<file path="src/rtl/traffic_ctrl.sv">
// Two-road traffic light controller with per-second countdown and emergency overrides.
// Optional feature: define YELLOW_BLINK_EN to blink the yellow lamp (1 s on / 1 s off).
module traffic_ctrl #(
    parameter int unsigned T_MAJ_G = 40,
    parameter int unsigned T_MIN_G = 20,
    parameter int unsigned T_YEL   = 5
) (
    input  logic       clk,
    input  logic       rst_n,
    input  logic       tick_1hz,
    input  logic       emg_minor,
    input  logic       emg_major,
    input  logic       restart,
    output logic [2:0] major_ryg,
    output logic [2:0] minor_ryg,
    output logic [5:0] count,
    output logic       emg_active
);

    localparam logic [5:0] MajGDur = 6'(T_MAJ_G);
    localparam logic [5:0] MinGDur = 6'(T_MIN_G);
    localparam logic [5:0] YelDur  = 6'(T_YEL);

    localparam logic [2:0] LampR = 3'b100;
    localparam logic [2:0] LampG = 3'b001;

    typedef enum logic [1:0] {StMajG, StMajY, StMinG, StMinY} state_t;

    state_t     state_q, state_d;
    logic [5:0] count_q, count_d;
    logic [2:0] major_q, major_d;
    logic [2:0] minor_q, minor_d;
    logic       emg_q, emg_d;
    logic       emg_any;
    logic       yellow_on;

    assign emg_any = emg_major | emg_minor;

    // Next state and count; restart beats emergency freeze, which beats tick.
    always_comb begin
        state_d = state_q;
        count_d = count_q;
        if (restart) begin
            state_d = StMajG;
            count_d = MajGDur;
        end else if (!emg_any && tick_1hz) begin
            if (count_q > 6'd1) begin
                count_d = count_q - 6'd1;
            end else begin
                unique case (state_q)
                    StMajG: begin state_d = StMajY; count_d = YelDur;  end
                    StMajY: begin state_d = StMinG; count_d = MinGDur; end
                    StMinG: begin state_d = StMinY; count_d = YelDur;  end
                    StMinY: begin state_d = StMajG; count_d = MajGDur; end
                    default: begin state_d = StMajG; count_d = MajGDur; end
                endcase
            end
        end
    end

`ifdef YELLOW_BLINK_EN
    logic blink_q, blink_d;

    always_comb begin
        blink_d = blink_q;
        if (restart) begin
            blink_d = 1'b0;
        end else if ((state_d == StMajY || state_d == StMinY) && state_d != state_q) begin
            blink_d = 1'b0;
        end else if (!emg_any && tick_1hz && (state_q == StMajY || state_q == StMinY)) begin
            blink_d = ~blink_q;
        end
    end

    always_ff @(posedge clk) begin
        if (!rst_n) begin
            blink_q <= 1'b0;
        end else begin
            blink_q <= blink_d;
        end
    end

    assign yellow_on = ~blink_d;
`else
    assign yellow_on = 1'b1;
`endif

    // Lamps are decoded from the next state so they update on the causing edge.
    always_comb begin
        major_d = LampG;
        minor_d = LampR;
        emg_d   = 1'b0;
        if (emg_major) begin
            major_d = LampG;
            minor_d = LampR;
            emg_d   = 1'b1;
        end else if (emg_minor) begin
            major_d = LampR;
            minor_d = LampG;
            emg_d   = 1'b1;
        end else begin
            unique case (state_d)
                StMajG: begin major_d = LampG;                   minor_d = LampR; end
                StMajY: begin major_d = {1'b0, yellow_on, 1'b0}; minor_d = LampR; end
                StMinG: begin major_d = LampR;                   minor_d = LampG; end
                StMinY: begin major_d = LampR; minor_d = {1'b0, yellow_on, 1'b0}; end
                default: begin major_d = LampG;                  minor_d = LampR; end
            endcase
        end
    end

    always_ff @(posedge clk) begin
        if (!rst_n) begin
            state_q <= StMajG;
            count_q <= MajGDur;
            major_q <= LampG;
            minor_q <= LampR;
            emg_q   <= 1'b0;
        end else begin
            state_q <= state_d;
            count_q <= count_d;
            major_q <= major_d;
            minor_q <= minor_d;
            emg_q   <= emg_d;
        end
    end

    assign major_ryg  = major_q;
    assign minor_ryg  = minor_q;
    assign count      = count_q;
    assign emg_active = emg_q;

endmodule

</file>
<file path="config.mk">
export PLATFORM = ihp-sg13g2
export DESIGN_NAME = traffic_ctrl
export DESIGN_NICKNAME = d
export VERILOG_FILES = /design/src/rtl/traffic_ctrl.sv
export SDC_FILE = /design/constraint.sdc
export NUM_CORES = 1
export LEC_CHECK = 0
export BUFFER_PORTS_ARGS = -buffer_cell sg13g2_buf_2
export CAP_MARGIN = 20
export CORE_AREA = 35 35 98 101
export DETAILED_ROUTE_END_ITERATION = 10
export DIE_AREA = 0 0 133 136
export GPL_ROUTABILITY_DRIVEN = 0
export GPL_TIMING_DRIVEN = 0
export SYNTH_ARGS = -nofsm -noshare
export SYNTH_HDL_FRONTEND = slang
export SYNTH_SLANG_ARGS = --single-unit
</file>
<file path="constraint.sdc">
create_clock -name clk -period 1.9 [get_ports clk]
set_clock_uncertainty 0.2 [all_clocks]
set_input_delay 0.095 -clock clk [delete_from_list [all_inputs] [get_ports clk]]
set_output_delay 0.095 -clock clk [all_outputs]
set_load 0.02 [all_outputs]
</file>
==> reports/summary.txt, run 1 <==
CP peak stage delay - 370 ps
Floorplan core area - 3803 µm²
Drt pass-1 iters - 4
Crit. End Element - flip-flop
Routed vias - 685
Area contributors post-synth - dfrbpq_1 (53%), nand2b_1 (3.9%), nand3_1 (3.9%)
Mapped Area - 1397 µm²
Crit path required time - 1770 ps
Largest net degree at the start of global routing - 9
CP max stage cell - dlygate4sd3_1
Final Hold Viols - 0
Leak pwr - 0.1291 µW
Comb pwr share - 0.074
Resize count post-CTS - 0
Final antenna-violating net count - 0
H-tree depth - 2
Reg2Reg Depth - 5
Worst path top cell family by delay - buffers and inverters
CP Class - primary input to flip-flop
Setup-failing EPs final - 0
Sequential area share after synthesis - 0.5260
Yosys reg bits - 15
Most common cell on crit path - dlygate4sd3_1
Total wire length - 2.820 mm
RSZ-0062 raised after global routing - no
R2R setup slack - 280 ps
Ys Warns - 1
Average cell area after synthesis - 17.04 µm²
Slew Viols, Final - 0
CP arrival - 1540 ps
GRT Total Usage - 0.02291
Die Span X - 133 µm
Post-synth top area share - 0.5260
Wirelength per Cell - 22.20 µm
Critical-path cell list - dlygate4sd3_1 > buf_2 > nor2_2 > nand4_1 > xnor2_1 > a22oi_1 > dlygate4sd3_1
Worst setup margin - 228.7 ps
Number of I/O port buffers - 18
Filler cell count in the final layout - 239
FP Rows - 16
WHS Endpoint - major_ryg[1]
Setup WS pre-CTS - 590.0 ps
CTS clk-pin slew, worst paths - 50 ps
NetSw - 94.81 µW
Hold Path Stages - 2
Pwr/cell area - 325.2 nW/µm²
CTS tree - done
Nets@finish - 134
Share of cells above drive strength 1 - 0.2126
Avg Vias per Cell - 5.394
Worst r2r dst - minor_ryg[2]
Total power - 591.2 µW
Max-fanout violation count - 0
Global-route wire length before repair - 4.449 mm
Commonest cells post-synth - dfrbpq_1 (15), nor2_1 (7), nand2b_1 (6), nand3_1 (6), nor2b_1 (6)
Sw frac - 0.1604
Crit path from - emg_minor
Die height - 136 µm
Internal cell power - 496.2 µW
Outcome - finished, final reports clean
Die area - 18090 µm²
Worst slew pin tran - 238.5 ps
Worst VDD drop - 0.001105 V
Top FF cell, synth - dfrbpq_1
Top-count cell post-synth - dfrbpq_1
Min Hold Slack - 143.6 ps
Clk buf depth - 2
Worst-Skew Late Latency - 180 ps
Number of diodes - 0
Num CTS Buffers - 5
Reg power frac - 0.717
Initial antenna violation count - 0
Area Overhead vs Synth - 30.13%
Vias in the first global route - 718
Post-synth top area cell - dfrbpq_1
Hold_sp - state_q[1]
Hold crit path type - flip-flop to flip-flop
Library cells used by synthesis - 27
DR iter-0 viols - 32
TritonCTS Sinks - 15
FF-to-FF Start - count[2]
Slew headroom - 0.9049
DRC - 0
Min Tclk post-route - 1671 ps
Tapcells - 0
CP bufs+invs - 3
Initial core utilization - 0.3674
Setup TNS - 0 ps
Fin crit share - 0.8796
Clk network pwr share - 0.209
GRT overflow - 0
F_max - 0.5983 GHz
Root buf cell - buf_2
MaxCap Viol Count - 0
Ports - 19
Crit-path max FO - 7
CP startpoint kind - primary input
Post-DP HPWL - 2.288 mm
Mapped Cells - 82
[layer usage]
layer | GRT usage | vias to the layer above | wire length (µm)
Metal3 | 0.03713 | 11 | 1195
Metal4 | 0 | 0 | 44
Metal2 | 0.05680 | 297 | 1579
Metal5 | 0 | - | 0
Metal1 | - | 377 | -
[tightest hold or removal path: cells and delay by family (launching register included)]
family | cells | cell delay, ps
flops | 1 | 180
simple gates | 1 | 40
buf+inv | 1 | 80
[power groups by stage]
stage / combinational, µW / sequential (µW) / clock, µW
floorplan: 18.4 / 433 / 0
global placement: 36.6 / 430 / 0
detailed placement: 37.0 / 430 / 0
CTS: 44.3 / 424 / 129
global route: 48.3 / 423 / 145
finish: 43.7 / 424 / 123
[layout make-up]
type	count	area [µm²]	share of cell area
inverter	4	21.77	0.01198
timing repair buffer	25	268.5	0.1477
sequential	15	734.8	0.4042
clock inverter	1	5.443	0.002994
tie	15	108.9	0.05988
multi-input combinational	61	618.7	0.3403
clock buffer	5	45.36	0.02495
buffer	1	14.52	0.007984
[cells in the final DEF (no fill, tap or decap), types with 2 or more instances in the layout]
cell type	Yosys	routed
nor3_1	2	2
or2_1	3	3
tiehi	1	15
o21ai_1	4	4
a21oi_1	2	2
nor2_1	7	7
a22oi_1	2	2
nand2_1	3	3
nor2b_1	6	6
and3_1	2	2
dlygate4sd3_1	0	6
buf_2	0	23
xnor2_1	2	2
inv_1	4	5
nand4_1	4	4
a221oi_1	2	2
nor4_1	2	2
nand3_1	6	6
dfrbpq_1	15	15
nand2b_1	6	6
[metrics by stage]
stage / cells / utilization / area, µm²
floorplan: 96 / - / 1499
global placement: 114 / 0.4370 / 1662
detailed placement: 115 / 0.4389 / 1669
CTS: 127 / 0.4781 / 1818
global route: 127 / 0.4781 / 1818
finish: 127 / 0.4781 / 1818
[flip-flops by register name (all words and copies together) (netlist names)]
signal / flops
major_ryg: 3
emg_active: 1
state_q: 2
count: 6
minor_ryg: 3
[cell families after synthesis]
logic type | synth area share
and+or+nand+nor | 0.3364
AOI/OAI and AO/OA | 0.07527
buffers and inverters | 0.02598
DFF | 0.5260
xor gates and xnor gates | 0.03117
other | 0.005195
[how the worst max path moves through the flow]
stage	endpoint	cells past startpoint
2_1_floorplan	minor_ryg[0]	4
3_3_place_gp	count[2]	4
3_5_place_dp	major_ryg[2]	4
4_1_cts	minor_ryg[2]	7
5_1_grt	minor_ryg[2]	7
6_report	minor_ryg[2]	7
[what timing repair did]
action	in CTS	in global routing
setup endpoints to repair	0	0
setup buffers	0	0
hold endpoints to repair	10	0
hold buffers	6	0
(Power assumes the default switching activity.)
==> run 2: changes to the inputs <==
--- a/config.mk
+++ b/config.mk
@@ -15,3 +15,4 @@
 export SYNTH_ARGS = -nofsm -noshare
 export SYNTH_HDL_FRONTEND = slang
 export SYNTH_SLANG_ARGS = --single-unit
+export TNS_END_PERCENT = 10
==> constraint.sdc (replaced) <==
create_clock -name clk -period 1.6 [get_ports clk]
set_clock_uncertainty 0.2 [all_clocks]
set_input_delay 0.08 -clock clk [delete_from_list [all_inputs] [get_ports clk]]
set_output_delay 0.08 -clock clk [all_outputs]
set_load 0.02 [all_outputs]
==> reports/summary.txt, run 2 (same netlist as run 1, synthesis figures left out) <==
Max-fanout violation count - 0 (unchanged)
F_max - 0.7250 GHz
Crit-path max FO - 6 (-1)
GRT overflow - 0 (unchanged)
CTS clk-pin slew, worst paths - 50 ps (about the same)
Worst slew pin tran - 238.5 ps (unchanged)
Pwr/cell area - 389.1 nW/µm² (+20%)
Total power - 701.1 µW (+19%)
Nets@finish - 133 (-0.75%)
Crit. End Element - flip-flop
Min Tclk post-route - 1379 ps
Die height - 136 µm (unchanged)
Most frequent cells in the layout - buf_2 (23), dfrbpq_1 (15), tiehi (15), nor2_1 (7)
Metal2 Routed Length - 1.568 mm (-0.70%)
Outcome - finished, final reports clean
H-tree depth - 2 (unchanged)
Ports - 19 (unchanged)
Resize count post-CTS - 0 (unchanged)
Die area - 18090 µm² (unchanged)
Largest net degree at the start of global routing - 9 (unchanged)
CP peak stage delay - 360 ps (about the same)
Area Overhead vs Synth - 28.96%
Post-DP HPWL - 2.288 mm (unchanged)
Vias in the first global route - 717 (-0.14%)
Tapcells - 0 (unchanged)
Worst-Skew Late Latency - 180 ps (about the same)
Slew Viols, Final - 0 (unchanged)
RSZ-0062 raised after global routing - no
Reg2Reg Depth - 4 (-1)
Final antenna-violating net count - 0 (unchanged)
Crit path required time - 1430 ps (-340 ps)
Crit path from - emg_minor
Worst r2r dst - major_ryg[2]
Wirelength per Cell - 22.33 µm (+0.54%)
Floorplan core area - 3803 µm² (unchanged)
Postcts setup bufs - 0 (unchanged)
Routed vias - 683 (-0.29%)
Final Hold Viols - 0 (unchanged)
Hold crit path type - flip-flop to flip-flop
Critical-path cell list - dlygate4sd3_1 > buf_2 > or2_1 > nor4_1 > o21ai_1 > a221oi_1
MaxCap Viol Count - 0 (unchanged)
CP max stage cell - dlygate4sd3_1
Max FFs per register - 6 (unchanged)
DRC - 0 (unchanged)
WHS Endpoint - major_ryg[1]
Initial core utilization - 0.3674 (unchanged)
TritonCTS Sinks - 15 (unchanged)
Fin crit share - 0.8620
Setup TNS - 0 ps (unchanged)
Drt pass-1 iters - 4 (unchanged)
FP Rows - 16 (unchanged)
Number of I/O port buffers - 18 (unchanged)
Num CTS Buffers - 5 (unchanged)
Commonest non-fill, non-tap cell in the layout - buf_2
Root buf cell - buf_2
Share of cells above drive strength 1 - 0.2143 (+0.001687)
Die Span X - 133 µm (unchanged)
Hold_sp - state_q[1]
CP arrival - 1210 ps (-330 ps)
Initial antenna violation count - 0 (unchanged)
Leak pwr - 0.1295 µW (+0.31%)
GRT Total Usage - 0.02280 (-0.0001107)
Total wire length - 2.813 mm (-0.25%)
Number of diodes - 0 (unchanged)
Clk buf depth - 2 (unchanged)
WL Metal4 - 44 µm (unchanged)
Avg Vias per Cell - 5.421 (+0.50%)
Slew headroom - 0.9049 (unchanged)
FF-to-FF Start - count[2]
Hold Path Stages - 2 (unchanged)
CP startpoint kind - primary input
CTS tree - done
Setup-failing EPs final - 0 (unchanged)
Global-route wire length before repair - 4.435 mm (-0.31%)
CP Class - primary input to flip-flop
Worst VDD drop - 0.001312 V (+19%)
R2R setup slack - 270 ps (about the same)
Metal3 routed WL - 1.199 mm (+0.33%)
DR iter-0 viols - 32 (unchanged)
==> run 2: worst max-delay path by stage <==
stage	end	slack [ps]	cells after the start
floorplan	minor_ryg[0]	400	4
global placement	count[2]	310	4
detailed placement	major_ryg[2]	290	4
CTS	count[4]	240	6
global route	major_ryg[2]	170	6
finish	count[4]	220	6
==> run 2: worst max-delay path, delay by kind of cell <==
kind,cells,cell delay [ps]
AO/OA/AOI/OAI,2,280
buffers and inverters,2,460
AND/OR/NAND/NOR,2,380
==> run 2: stage by stage <==
stage / instances / hold slack (ps) / setup WS [ps] / util / instance area (µm²)
2_1_floorplan: 96 / -40.56 / 400.6 / - / 1499
3_3_place_gp: 114 / 52.89 / 308.9 / 0.4370 / 1662
3_5_place_dp: 115 / 63.29 / 290.0 / 0.4389 / 1669
4_1_cts: 126 / 144.5 / 243.5 / 0.4738 / 1802
5_1_grt: 126 / 157.1 / 168.3 / 0.4738 / 1802
6_report: 126 / 143.6 / 220.7 / 0.4738 / 1802
==> run 2: timing repair <==
action	CTS	global route
hold buffers	5	0
hold endpoints to repair	14	0
setup endpoints to repair	0	0
==> run 2: cell type report <==
| class | count | area [µm²] |
|---|---|---|
| Fill cell | 241 | 2001 |
| Clock buffer | 5 | 45.36 |
| Clock inverter | 1 | 5.443 |
| Sequential cell | 15 | 734.8 |
| Tie cell | 15 | 108.9 |
| Multi-Input combinational cell | 61 | 618.7 |
| Buffer | 1 | 14.52 |
| Inverter | 4 | 21.77 |
| Timing Repair Buffer | 24 | 252.2 |
==> run 2: per-layer routing <==
metal	global-route usage	vias to the layer above	part of all wire
Metal5	0	-	0
Metal4	0	0	0.016
Metal3	0.03713	11	0.43
Metal2	0.05629	297	0.56
Metal1	-	375	-
==> run 2: report_power, final <==
group / internal, µW / switching (µW)
combinational: 23.9 / 27.0
sequential: 501 / 2.65
clock: 63.5 / 83.0
total: 588 / 113
==> run 3: changes to the inputs <==
--- a/config.mk
+++ b/config.mk
@@ -12,6 +12,7 @@
 export DIE_AREA = 0 0 133 136
 export GPL_ROUTABILITY_DRIVEN = 0
 export GPL_TIMING_DRIVEN = 0
+export PLACE_DENSITY = 0.64
 export SYNTH_ARGS = -nofsm -noshare
 export SYNTH_HDL_FRONTEND = slang
 export SYNTH_SLANG_ARGS = --single-unit
==> reports/summary.txt, run 3 (same netlist as run 1, synthesis figures left out) <==
WL Metal4 - 21 µm (-52%)
CTS clk-pin slew, worst paths - 50 ps (about the same)
Worst slew pin tran - 224.2 ps (-14.30 ps)
Min Tclk post-route - 1348 ps (-31.71 ps)
TritonCTS Sinks - 15 (unchanged)
Vias in the first global route - 669 (-6.7%)
Slew headroom - 0.9106 (+0.005702)
Root buf cell - buf_2
DR iter-0 viols - 34 (+6.3%)
Total wire length - 2.816 mm (+0.11%)
Hold_buf cts - 5 (unchanged)
Most frequent cells in the layout - buf_2 (23), dfrbpq_1 (15), tiehi (15), nor2_1 (7)
Die area - 18090 µm² (unchanged)
CP max stage cell - dlygate4sd3_1
Worst VDD drop - 0.001840 V (+40%)
Ports - 19 (unchanged)
Finished Core Util - 0.4738 (unchanged)
Tapcells - 0 (unchanged)
H-tree depth - 2 (unchanged)
Clk buf depth - 2 (unchanged)
CP peak stage delay - 360 ps (about the same)
RSZ-0062 raised after global routing - no
Crit-path max FO - 7 (+1)
Final antenna-violating net count - 0 (unchanged)
Die height - 136 µm (unchanged)
FP Rows - 16 (unchanged)
CP startpoint kind - primary input
MaxCap Viol Count - 0 (unchanged)
Final Hold Viols - 0 (unchanged)
CTS tree - done
Hold crit path type - flip-flop to flip-flop
Max-fanout violation count - 0 (unchanged)
Filler cell count in the final layout - 240 (-0.41%)
GRT overflow - 0 (unchanged)
Wirelength per Cell - 22.35 µm (+0.11%)
Outcome - finished, final reports clean
Number of diodes - 0 (unchanged)
FF-to-FF Start - count[1]
Fin crit share - 0.8422 (-0.01982)
GRT Total Usage - 0.02247 (-0.0003321)
Largest net degree at the start of global routing - 9 (unchanged)
Total power - 706.4 µW (+0.76%)
CP bufs+invs - 2 (unchanged)
Post-DP HPWL - 2.274 mm (-0.59%)
Min Hold Slack - 138.8 ps (-4.788 ps)
Placed cell count - 115 (unchanged)
F_max - 0.7421 GHz (+2.4%)
Floorplan core area - 3803 µm² (unchanged)
Postcts setup bufs - 0 (unchanged)
Num CTS Buffers - 5 (unchanged)
Initial core utilization - 0.3674 (unchanged)
Number of I/O port buffers - 18 (unchanged)
Global-route wire length before repair - 4.233 mm (-4.6%)
Die Span X - 133 µm (unchanged)
Nets@finish - 133 (unchanged)
Share of cells above drive strength 1 - 0.2143 (unchanged)
Hold_sp - state_q[1]
Worst-Skew Late Latency - 190 ps (about the same)
Setup-failing EPs final - 0 (unchanged)
Leak pwr - 0.1307 µW (+0.92%)
Max FFs per register - 6 (unchanged)
Drt pass-1 iters - 4 (unchanged)
Avg Vias per Cell - 5.381 (-0.73%)
DRC - 0 (unchanged)
CP Class - primary input to flip-flop
Initial antenna violation count - 0 (unchanged)
Worst path top cell family by delay - buffers and inverters
Setup TNS - 0 ps (unchanged)
Resize count post-CTS - 0 (unchanged)
Critical-path cell list - dlygate4sd3_1 > buf_2 > nor2_2 > nand4_1 > xor2_1 > o21ai_1
Slew Viols, Final - 0 (unchanged)
Routed vias - 678 (-0.73%)
Area Overhead vs Synth - 28.96% (unchanged)
Metal3 routed WL - 1.266 mm (+5.6%)
Crit. End Element - flip-flop
Post-Layout Cell Count - 126 (unchanged)
Pwr/cell area - 392.1 nW/µm² (+0.76%)
Crit path required time - 1450 ps (+20 ps)
Metal2 Routed Length - 1.528 mm (-2.6%)
Commonest non-fill, non-tap cell in the layout - buf_2
Crit path from - emg_minor
CP arrival - 1200 ps (about the same)
run 3: area by class of cell:
type	count	area (µm²)	area share
clock inverters	1	5.443	0.003021
repair buffers	24	252.2	0.1400
multi-input cells	61	618.7	0.3434
inverters	4	21.77	0.01208
clock buffers	5	45.36	0.02518
flip-flops and latches	15	734.8	0.4079
plain buffers	1	14.52	0.008056
tie cells	15	108.9	0.06042
run 3: layer usage:
metal	up-vias	share of wire	global-route usage
Metal5	-	0	0
Metal4	0	0.0075	0
Metal1	376	-	-
Metal3	11	0.45	0.03518
Metal2	291	0.54	0.05730
run 3: stage by stage:
| step | cell area [µm²] | setup slack [ps] |
|---|---|---|
| after global placement | 1662 | 312.6 |
| after detailed placement | 1669 | 299.5 |
| final | 1802 | 252.5 |
| after floorplan | 1499 | 400.6 |
| after CTS | 1802 | 254.7 |
| after global routing | 1802 | 190.5 |
run 3: worst reg2reg max path, stage delays in order (launching register included):
cell	delay [ps]
dfrbpq_1	230
nor4_2	200
nand4_1	260
xor2_1	170
o21ai_1	110
run 3: path summary, 6_finish.rpt:
kind	to	slack, ps	cells past startpoint
max	major_ryg[2]	250	6
min	major_ryg[1]	140	2
max reg2reg	major_ryg[2]	290	4
min reg2reg	major_ryg[1]	140	2
run 3: where the power goes:
group | internal, µW | switching, µW | total [µW]
registers | 501 | 2.73 | 503
logic | 23.8 | 27.1 | 51.0
clock network | 63.6 | 88.3 | 152
